==> config.mk <==
export PLATFORM = ihp-sg13g2
export DESIGN_NAME = board_scorer
export DESIGN_NICKNAME = d
export VERILOG_FILES = /design/src/rtl/reversi_pkg.sv /design/src/rtl/board_addr_gen.sv /design/src/rtl/board_scorer.sv
export SDC_FILE = /design/constraint.sdc
export NUM_CORES = 1
export LEC_CHECK = 0
export BUFFER_PORTS_ARGS = -buffer_cell sg13g2_buf_2
export CAP_MARGIN = 15
export CORE_MARGIN = 25
export CORE_UTILIZATION = 63
export CTS_CLUSTER_SIZE = 4
export DETAILED_ROUTE_END_ITERATION = 7
export GPL_TIMING_DRIVEN = 0
export PLACE_DENSITY = 0.95
export SLEW_MARGIN = 20
export SYNTH_ARGS = -nofsm -noshare
export SYNTH_HDL_FRONTEND = slang
export SYNTH_SLANG_ARGS = --single-unit
==> constraint.sdc <==
create_clock -name clk -period 4.4 [get_ports clk]
set_input_delay 0.88 -clock clk [delete_from_list [all_inputs] [get_ports clk]]
set_output_delay 0.88 -clock clk [all_outputs]
set_load 0.02 [all_outputs]
==> src/rtl/reversi_pkg.sv <==
// ============================================================================
// Module      : reversi_pkg
// Description : Colour codes, winner codes and scorer states shared by the
//               board drawing, move and scoring blocks.
// Revision    : 1.0 - initial release
// ============================================================================
`default_nettype none

package reversi_pkg;

  localparam logic [2:0] COLOUR_BLACK = 3'b000;
  localparam logic [2:0] COLOUR_WHITE = 3'b111;
  localparam logic [2:0] COLOUR_EMPTY = 3'b010;

  localparam logic [1:0] WIN_NONE  = 2'b00;
  localparam logic [1:0] WIN_BLACK = 2'b01;
  localparam logic [1:0] WIN_WHITE = 2'b10;
  localparam logic [1:0] WIN_TIE   = 2'b11;

  typedef enum logic [1:0] {
    SC_IDLE  = 2'd0,
    SC_READ  = 2'd1,
    SC_DRAIN = 2'd2,
    SC_DONE  = 2'd3
  } scorer_state_t;

endpackage

`default_nettype wire

==> src/rtl/board_addr_gen.sv <==
// ============================================================================
// Module      : board_addr_gen
// Description : Row-major x/y raster counter for sweeping the board store.
// Revision    : 1.0 - initial release
// ============================================================================
`default_nettype none

module board_addr_gen #(
  parameter int BOARD_DIM = 8
) (
  input  logic       clk,
  input  logic       resetn,
  input  logic       clear,
  input  logic       step,
  output logic [2:0] x,
  output logic [2:0] y,
  output logic       last
);

  localparam logic [2:0] MAX_COORD = 3'(BOARD_DIM - 1);

  // Stepping past the final cell wraps back to (0,0).
  always_ff @(posedge clk) begin
    if (!resetn || clear) begin
      x <= 3'd0;
      y <= 3'd0;
    end else if (step) begin
      if (x == MAX_COORD) begin
        x <= 3'd0;
        y <= (y == MAX_COORD) ? 3'd0 : y + 3'd1;
      end else begin
        x <= x + 3'd1;
      end
    end
  end

  assign last = (x == MAX_COORD) && (y == MAX_COORD);

endmodule

`default_nettype wire

==> src/rtl/board_scorer.sv <==
// ============================================================================
// Module      : board_scorer
// Description : Scans the 8x8 board store and tallies black/white/empty cells.
// Revision    : 1.0 - initial release
// ============================================================================
`default_nettype none

module board_scorer
  import reversi_pkg::*;
#(
  parameter int BOARD_DIM = 8,
  parameter int CNT_W     = 7
) (
  input  logic             clk,
  input  logic             resetn,
  input  logic             scoreEn,
  output logic [2:0]       readX,
  output logic [2:0]       readY,
  input  logic [2:0]       readColour,
  output logic [CNT_W-1:0] blackCount,
  output logic [CNT_W-1:0] whiteCount,
  output logic [CNT_W-1:0] emptyCount,
  output logic [1:0]       winner,
  output logic             scoreBusy,
  output logic             scoreDone
);

  scorer_state_t    state;
  logic             addr_last;
  logic             count_en;
  logic             is_black;
  logic             is_white;
  logic             is_empty;
  logic [CNT_W-1:0] black_next;
  logic [CNT_W-1:0] white_next;
  logic [CNT_W-1:0] empty_next;
  logic [1:0]       winner_next;

  board_addr_gen #(
    .BOARD_DIM (BOARD_DIM)
  ) u_addr_gen (
    .clk    (clk),
    .resetn (resetn),
    .clear  (state == SC_IDLE),
    .step   (state == SC_READ),
    .x      (readX),
    .y      (readY),
    .last   (addr_last)
  );

  // The read port has one cycle of latency: the colour seen while address n
  // is presented belongs to address n-1, so nothing is counted at (0,0).
  assign count_en = ((state == SC_READ) && ({readY, readX} != 6'd0)) ||
                    (state == SC_DRAIN);

  always_comb begin
    is_black    = (readColour == COLOUR_BLACK);
    is_white    = (readColour == COLOUR_WHITE);
    is_empty    = (readColour == COLOUR_EMPTY) || (!is_black && !is_white);
    black_next  = blackCount + CNT_W'(count_en && is_black);
    white_next  = whiteCount + CNT_W'(count_en && is_white);
    empty_next  = emptyCount + CNT_W'(count_en && is_empty);
    winner_next = WIN_TIE;
    if (black_next > white_next) begin
      winner_next = WIN_BLACK;
    end else if (white_next > black_next) begin
      winner_next = WIN_WHITE;
    end
  end

  always_ff @(posedge clk) begin
    if (!resetn) begin
      state      <= SC_IDLE;
      blackCount <= '0;
      whiteCount <= '0;
      emptyCount <= '0;
      winner     <= WIN_NONE;
      scoreBusy  <= 1'b0;
      scoreDone  <= 1'b0;
    end else begin
      case (state)
        SC_IDLE: begin
          scoreDone <= 1'b0;
          if (scoreEn) begin
            blackCount <= '0;
            whiteCount <= '0;
            emptyCount <= '0;
            winner     <= WIN_NONE;
            scoreBusy  <= 1'b1;
            state      <= SC_READ;
          end
        end
        SC_READ: begin
          blackCount <= black_next;
          whiteCount <= white_next;
          emptyCount <= empty_next;
          if (addr_last) begin
            state <= SC_DRAIN;
          end
        end
        SC_DRAIN: begin
          // Winner uses the post-increment counts so it is valid with done.
          blackCount <= black_next;
          whiteCount <= white_next;
          emptyCount <= empty_next;
          winner     <= winner_next;
          scoreDone  <= 1'b1;
          state      <= SC_DONE;
        end
        SC_DONE: begin
          scoreDone <= 1'b0;
          scoreBusy <= 1'b0;
          state     <= SC_IDLE;
        end
        default: begin
          state <= SC_IDLE;
        end
      endcase
    end
  end

endmodule

`default_nettype wire

**Yosys cells after proc, flatten, opt, wreduce, memory -nomap -nowiden**

Index checks and enable logic that the tools add are counted.
W data, S select, Z words.

- $add $sub $neg: 5
- Multiply operators: 0
- Div/mod/pow operators: 0
- Magnitude comparators: 2
- Equal/unequal tests: 9
- Shifts and indexed selects: 0
- Mux-type cells: 16
- Bitwise gates (word level): 0
- Reduce and logical (&&, ||, !) cells: 26

Operator list:

| kind | count |
|---|---|
| $pmux W7 S2 | 3 |
| $add A7 B1 Y7 | 3 |
| $gt A7 B7 Y1 | 2 |
| $reduce_and A2 Y1 | 5 |
| $eq A3 B3 Y1 const B | 3 |
| $mux W2 | 4 |
| $pmux W2 S4 | 1 |
| $reduce_bool A2 Y1 | 4 |
| $mux W7 | 1 |
| $add A3 B1 Y3 const B | 2 |
| $logic_and A1 B1 Y1 | 6 |
| $mux W3 | 2 |
| $reduce_bool A6 Y1 | 1 |
| $eq A2 B2 Y1 const B | 2 |
| $ne A2 B2 Y1 const B | 2 |
| $pmux W1 S2 | 2 |
| $pmux W2 S2 | 1 |
| $reduce_or A2 Y1 | 2 |
| $eq A3 B2 Y1 const B | 1 |
| $logic_not A1 Y1 | 3 |
| $logic_not A3 Y1 | 1 |
| $logic_or A1 B1 Y1 | 3 |
| $eq A2 B1 Y1 const B | 1 |
| $logic_not A2 Y1 | 1 |
| $mux W1 | 2 |

- Flip-flop bits (word level): 33
- Latch bits: 0
- Memory bits (writable): 0
- Memory bits (read-only): 0
- Input bits: 6
- Word-level logic and storage cells: 67
- Memories kept: 0

**Longest topological paths before layout**

Gate-level depths: netlist of the first run.

- Depth after elaboration: 9
- Gate-level depth with buffers: 10

**By module**

A second synthesis of the first run with hierarchy kept.

- Cells, all modules: 299
- Area, all modules: 4163.9 sq um

Modules (own cells, without submodules):

| module | times used | cells each | area an instance (sq um) | seq. area each (sq um) |
|---|---|---|---|---|
| board_scorer | 1 | 269 | 3610.5 | 1322.7 |
| board_addr_gen | 1 | 30 | 553.4 | 293.9 |

**Worst setup path after synthesis of the first run**

No wires, ideal clock.

- Path type: input to register
- From: input port readColour[0]
- To: register winner[0]
- Library setup time: 119 ps
- Data arrival time: 2089 ps
- Setup slack: 2192 ps
- Stages: 8
- Cell sequence: nor3_2 nand4_1 o21ai_1 nand2_2 xnor2_1 or4_1 or2_1 a21o_1

- Word-level cells in the longest chain between the ends: 7
- Elaborated cells between the ends (all ways): 11

Ends and longest elaborated chain:

| what | RTL line | text |
|---|---|---|
| start, declared | board_scorer.sv:19 | `input logic [2:0] readColour,` |
| $eq A3 B3 Y1 or $logic_not A3 Y1 (tied branches) | board_scorer.sv:58, board_scorer.sv:57 |  |
| $logic_and A1 B1 Y1, on equally long branches | board_scorer.sv:61, board_scorer.sv:60 |  |
| $add A7 B1 Y7, on equally long branches | board_scorer.sv:61, board_scorer.sv:60 |  |
| $gt A7 B7 Y1 | board_scorer.sv:66 | `end else if (white_next > black_next) begin` |
| $mux W1 | board_scorer.sv:66 |  |
| $mux W2 (*) | board_scorer.sv:64 | `if (black_next > white_next) begin` |
| $pmux W2 S2 (*) | board_scorer.sv:81 | `case (state)` |
| end signal, assigned | board_scorer.sv:106 | `winner <= winner_next;` |
| end, declared | board_scorer.sv:23 | `output logic [1:0] winner,` |

Every way passes the cells marked *; elsewhere a longest branch is shown, timed or not.
A chain may end at the register's enable or synchronous reset.

**Worst setup path after layout of the first run**

Same ends and word-level chain as after synthesis.

==> metrics.txt, run 1 <==
outcome completed; Worst setup SP type input pin; Setup Buffers After CTS 0; top-area cell type share of the netlist area 0.375; n_taps 0; Synth Flop Type dfrbpq_1; yosys warns 1; CTS tree done; Clock Power Share 0.258; register area 0.00162 mm2; DP HPWL 7970 um; Syn-to-layout area delta 19.2%; Antenna Cells 0; sequential share of power 0.669; top post-synthesis cells by area dfrbpq_1 (37%), a21oi_1 (7.8%), o21ai_1 (7.8%), nor2_1 (6.4%), nand3_1 (3.8%); synthesized area per cell 13.9 um2; die area 0.0176 mm2; final setup margin 1940 ps; WP data arrival 2570 ps; max frequency 407 MHz; dpl ws 1790 ps; Nets 409; Final ANT Viol Nets 0; Crit Path Category in2reg; Fin. Hold Viols 0; H-tree depth 3; Yosys reg bits 33; routability cong. 0.525; sequential fraction of the synthesis area 0.375; most common cell after layout, fill and taps aside nor2_1; Core ar. 0.00652 mm2; dpl cell area 0.00497 mm2; crit path max fanout 8; share of layout cells above drive strength 1 0.132; Final setup viols 0; DIE WIDTH 133 um; CP max stage cell nand4_1; most frequent cells in the layout nor2_1 (38), o21ai_1 (37), a21oi_1 (37); area leader, netlist dfrbpq_1; Int Power 501 uW; number of DRC markers in iteration 0 253; Via Count 2,674; Worst path max stage delay 310 ps; peak supply drop 1680 uV; Comb power frac 0.072; vias in the first global route 2,556; row count 21; RSZ-0062 raised after global routing no; chip height 133 um; sw power 111 uW; Hold Crit Class reg2reg; fill cell count 311; # Max-Cap Violations 0; clock skew 4.10 ps; total congestion overflow 0; CP Capture Type register; Switching Fraction 0.182; CTS Buf Count 9; Max clock buf depth 2; root buf cell buf_4; DR vias/cell 6.55; first-pass GRT wire length 16,400 um; Pwr Density 119 mW/mm2; synthesized cell area 0.00431 mm2; Final Cycle Share 0.558; Slew @ Worst Pin 362 ps; DRT Pass-1 Iters 4; CP cell instances buf_2 > nor3_2 > nand4_1 > nand3b_1 > a221oi_1 > nor4_1 > a22oi_1 > nor2b_1 > a21o_1; Crit path required time 4510 ps; Clock Sink Count 33; Total GRT Usage 0.0822; post-cts resize count 0; clock edge transition at the registers on the reported setup and hold paths 40 ps; I/O pin cnt 37; initial antenna violation count 0; pin count of the biggest net entering global routing 9; hold_buf cts 0; final setup TNS 0 ps; Static Leak 109 nW; post-DR wirelength/cell 24.8 um; Routed WL 10,100 um; Gate Count Post-Synth 310; Netlist cell types 33; Final min period 2460 ps; DRC 0; port bufs 36; Initial Util 0.662; Clk Latency, worst-skew pair 230 ps; max-fanout violation count 0; Multi-input gate area 0.00245 mm2; max_slew headroom 0.855; Finished Cell Area 0.00514 mm2; Max Slew Vio Count 0
layout make-up:
cell class	instances	area share
repair buffers	50	0.0833
flip-flops and latches	33	0.314
clock buffers	9	0.0254
inverters	10	0.0106
tie cells	33	0.0466
multi-input cells	249	0.476
plain buffers	17	0.0363
clock inverters	7	0.00741
synthesized netlist by cell type (8+ instances only):
| cell type | instances |
|---|---|
| a21oi_1 | 37 |
| a21o_1 | 8 |
| nand3_1 | 18 |
| xnor2_1 | 11 |
| inv_1 | 10 |
| nor3_1 | 11 |
| o21ai_1 | 37 |
| nand2_1 | 18 |
| nor2_1 | 38 |
| dfrbpq_1 | 33 |
| buf_1 | 12 |
kinds of logic (layout without fill, tap and decap cells):
group,count (synthesis),in the layout,synth area share
other cells,1,33,0.00168
flops,33,33,0.375
xor+xnor,16,16,0.0539
buf+inv,27,93,0.0560
simple gates,137,137,0.291
mux,3,3,0.0126
compound gates,93,93,0.210
power groups by stage:
| stage | registers (mW) | logic (mW) | clock network [mW] |
|---|---|---|---|
| 6_report | 0.410 | 0.0444 | 0.158 |
| 3_5_place_dp | 0.415 | 0.0433 | 0 |
| 5_1_grt | 0.410 | 0.0503 | 0.177 |
| 3_3_place_gp | 0.415 | 0.0391 | 0 |
| 2_1_floorplan | 0.416 | 0.0268 | 0 |
| 4_1_cts | 0.410 | 0.0435 | 0.161 |
path summary, 6_finish.rpt:
kind | slack [ps] | start | cells after the start | endpoint
max | 1940 | readColour[0] | 9 | winner[0]
min | 310 | emptyCount[4] | 1 | emptyCount[4]
max reg2reg | 2210 | u_addr_gen.x[0] | 12 | winner[0]
min reg2reg | 310 | emptyCount[4] | 1 | emptyCount[4]
stage by stage:
| stage | power (mW) | utilization | hold slack [ps] | std cells |
|---|---|---|---|---|
| 6_report | 0.613 | 0.789 | 315 | 408 |
| 5_1_grt | 0.637 | 0.789 | 336 | 408 |
| 4_1_cts | 0.614 | 0.789 | 314 | 408 |
| 3_5_place_dp | 0.458 | 0.763 | 302 | 392 |
| 3_3_place_gp | 0.454 | 0.748 | 295 | 378 |
| 2_1_floorplan | 0.442 | - | 343 | 342 |
worst max-delay path: cells and delay by family:
family,cells,cell delay (ps)
simple gates,5,1080
compound gates,3,530
buf+inv,1,80
sequential cells by signal, summed over array words and instances, names as in the netlist:
signal and flops:
state 2, winner 2, scoreBusy 1, u_addr_gen.x 3, scoreDone 1, blackCount 7
u_addr_gen.y 3, whiteCount 7, emptyCount 7
layer usage:
layer   share of wire  wire, um  global-route usage
Metal5         0.0093        94                   0
Metal4           0.11      1120             0.00392
Metal3           0.39      3930               0.115
Metal2           0.49      4990               0.223
(Power assumes the default switching activity.)
==> run 2, diff against run 1 <==
--- a/config.mk
+++ b/config.mk
@@ -5,14 +5,15 @@
 export SDC_FILE = /design/constraint.sdc
 export NUM_CORES = 1
 export LEC_CHECK = 0
+export ABC_AREA = 1
 export BUFFER_PORTS_ARGS = -buffer_cell sg13g2_buf_2
 export CAP_MARGIN = 15
 export CORE_MARGIN = 25
-export CORE_UTILIZATION = 63
+export CORE_UTILIZATION = 51
 export CTS_CLUSTER_SIZE = 4
 export DETAILED_ROUTE_END_ITERATION = 7
 export GPL_TIMING_DRIVEN = 0
-export PLACE_DENSITY = 0.95
+export PLACE_DENSITY = 0.87
 export SLEW_MARGIN = 20
 export SYNTH_ARGS = -nofsm -noshare
 export SYNTH_HDL_FRONTEND = slang
==> constraint.sdc (replaced) <==
create_clock -name clk -period 2.1 [get_ports clk]
set_input_delay 0.42 -clock clk [delete_from_list [all_inputs] [get_ports clk]]
set_output_delay 0.42 -clock clk [all_outputs]
set_load 0.02 [all_outputs]
==> run 2 against run 1 <==
  * Clock skew grew 0.53 ps
  * Global-route usage is 2.7 points lower
  * Sequential share of layout area rose by 5.3 points
  * Worst hold slack improved by 3.4 ps
  * Cell area is 14% lower
  * Clock power up 110%
  * Combinational power rose to 2.7 times the previous value
  * Wire length down 30%
  * Utilization decreased by 12 points
  * First-iteration DRC count down 64%
  * Power increased by 120%
  * Clock-buffer cell count unchanged
==> metrics.txt, run 2 <==
compound-gate portion of the synthesized area 0.0964; Worst setup SP type register; CP Capture Type register; Synth Flop Type dfrbpq_1; Syn-to-layout area delta 23.2%; Static Leak 155 nW; simple logic cell fraction of the synthesized area 0.340; final setup TNS 0 ps; Clk Latency, worst-skew pair 220 ps; origin of the critical flop-to-flop path state[0]; synthesized area per cell 13.2 um2; most common cell in the netlist nand2_1; WP data arrival 2080 ps; number of DRC markers in iteration 0 90; Via Count 1,923; vias in the first global route 1,842; Final setup viols 0; Antenna Cells 0; Netlist cell types 23; CTS tree done; Max clock buf depth 2; register area 0.00162 mm2; Metal2 WL 3900 um; worst r2r path cells 16; max_slew headroom 0.919; post-synthesis mux area share 0; outcome completed; Initial Util 0.543; hold path endpoint scoreBusy; Hold Crit Class reg2reg; Final ANT Viol Nets 0; Routed WL 7120 um; crit path max fanout 7; H-tree depth 3; Hold Path Depth 2; Hold Path Origin scoreBusy; root buf cell buf_4; XOR/XNOR share of the synthesized area 0.0446; CTS Buf Count 9; yosys warns 1; Yosys reg bits 33; top post-synthesis cells by area dfrbpq_1 (45%), nand2_1 (16%), nor2_1 (6.5%), a21oi_1 (5.1%), inv_1 (4.9%); synthesized cell area 0.00358 mm2; crit-path most repeated cell nand2_1; Gate Count Post-Synth 270; DRC 0; peak supply drop 3060 uV; Final Cycle Share 0.945; clock skew 4.63 ps; Fin. Hold Viols 0; CP max stage cell dfrbpq_1; most frequent cells in the layout nand2_1 (81), inv_1 (39), buf_2 (36); Total GRT Usage 0.0551; Max Slew Vio Count 0; initial antenna violation count 0; chip height 134 um; Multi-input gate area 0.00172 mm2; Clock Sink Count 33; DR vias/cell 5.24; n_taps 0; Pwr Density 300 mW/mm2; first-pass GRT wire length 11,000 um; dpl ws -62.8 ps; Nets 368; max-fanout violation count 0; share of layout cells above drive strength 1 0.153; Metal3 wire len 3020 um; clock edge transition at the registers on the reported setup and hold paths 40 ps; CP cell instances inv_8 > nand2_2 > nand2_2 > nor3_2 > nand4_1 > buf_4 > nor3_2 > xor2_1 > nor2_1 > a21oi_1 > nand2_1 > nand2_1 > nand2_1 > nand2_1 > nand2_1 > a21oi_2; Reg-to-Reg End winner[0]; most common cell after layout, fill and taps aside nand2_1; hold_buf cts 0; Crit Path Category reg2reg; total congestion overflow 0; port bufs 36; fill cell count 345; Core ar. 0.00659 mm2; post-DR wirelength/cell 19.4 um; Slew @ Worst Pin 203 ps; final setup margin 116 ps; I/O pin cnt 37; Post-synth top cells nand2_1 (81), dfrbpq_1 (33), inv_1 (32), nor2_1 (32), a21oi_1 (20); Crit path required time 2200 ps; area leader, netlist dfrbpq_1; row count 21; DR WL Metal4 174 um; DIE WIDTH 134 um; top-area cell type share of the netlist area 0.452; Worst path max stage delay 250 ps; # Max-Cap Violations 0; routability cong. 0.513; sequential fraction of the synthesis area 0.452; pin count of the biggest net entering global routing 9; die area 0.0179 mm2; Final min period 1980 ps; DRT Pass-1 Iters 4; max frequency 504 MHz; DP HPWL 5740 um; biggest regs blackCount x7, emptyCount x7, whiteCount x7; largest family of logic cells by synthesized area simple AND/OR/NAND/NOR gates; flop2flop setup slack 120 ps
-- run 2: cell types whose count changed after synthesis, sizes merged, moves of 6 or more --
cell   previous run  this run
a21o              8         0
nand3            18        11
nand2            19        83
nor2             38        32
a21oi            38        21
nor4              7         0
buf              17         4
o21ai            37         8
inv              10        34
-- run 2: kinds of logic (layout without fill, tap and decap cells) --
family                 Yosys count  after routing
buffers and inverters           38            103
AND/OR/NAND/NOR                152            152
XOR/XNOR                        11             11
AO/OA/AOI/OAI                   35             35
other                            1             33
flip-flops                      33             33
-- run 2: cell type report --
cell class,instances,area share
tie cells,33,0.0543
multi-input cells,198,0.390
plain buffers,4,0.00659
clock inverters,7,0.00865
flip-flops and latches,33,0.367
inverters,34,0.0461
repair buffers,49,0.0972
clock buffers,9,0.0296
-- run 2: what timing repair did --
item	in CTS	in global routing
setup buffers	0	9
endpoints found under the setup margin	0	2
gates resized for setup	0	1
-- run 2: layer usage --
layer / up-vias / global-route usage / part of all wire
Metal5: - / 0 / 0.0037
Metal4: 3 / 0 / 0.024
Metal3: 41 / 0.0863 / 0.42
Metal2: 829 / 0.140 / 0.55
Metal1: 1050 / - / -
-- run 2: report_power, final --
part / switching (mW) / internal, mW
combinational: 0.0841 / 0.0346
sequential: 0.0103 / 0.870
clock: 0.157 / 0.167
-- run 2: how the worst max path moves through the flow --
stage	slack, ps	end	startpoint	depth (start not counted)
after floorplan	290	winner[0]	readColour[0]	12
after global placement	20	winner[0]	readColour[0]	13
after detailed placement	-60	winner[0]	readColour[0]	15
after CTS	40	winner[0]	state[1]	15
after global routing	-50	winner[0]	state[0]	15
final	120	winner[0]	state[0]	16
-- run 2: through the flow --
stage	area, um2	util	power [mW]	hold WS, ps	std cells
CTS	4330	0.657	1.33	317	358
global placement	4140	0.627	1.00	294	338
finish	4410	0.669	1.32	318	367
global route	4410	0.669	1.38	331	367
floorplan	3810	-	0.966	342	302
detailed placement	4160	0.632	1.01	301	342
-- run 2: critical path, delay by kind of cell, from the launching register on --
family          cells  cell delay [ps]
simple gates       11             1050
flops               1              250
xor+xnor            1              230
buf+inv             2              160
compound gates      2              160
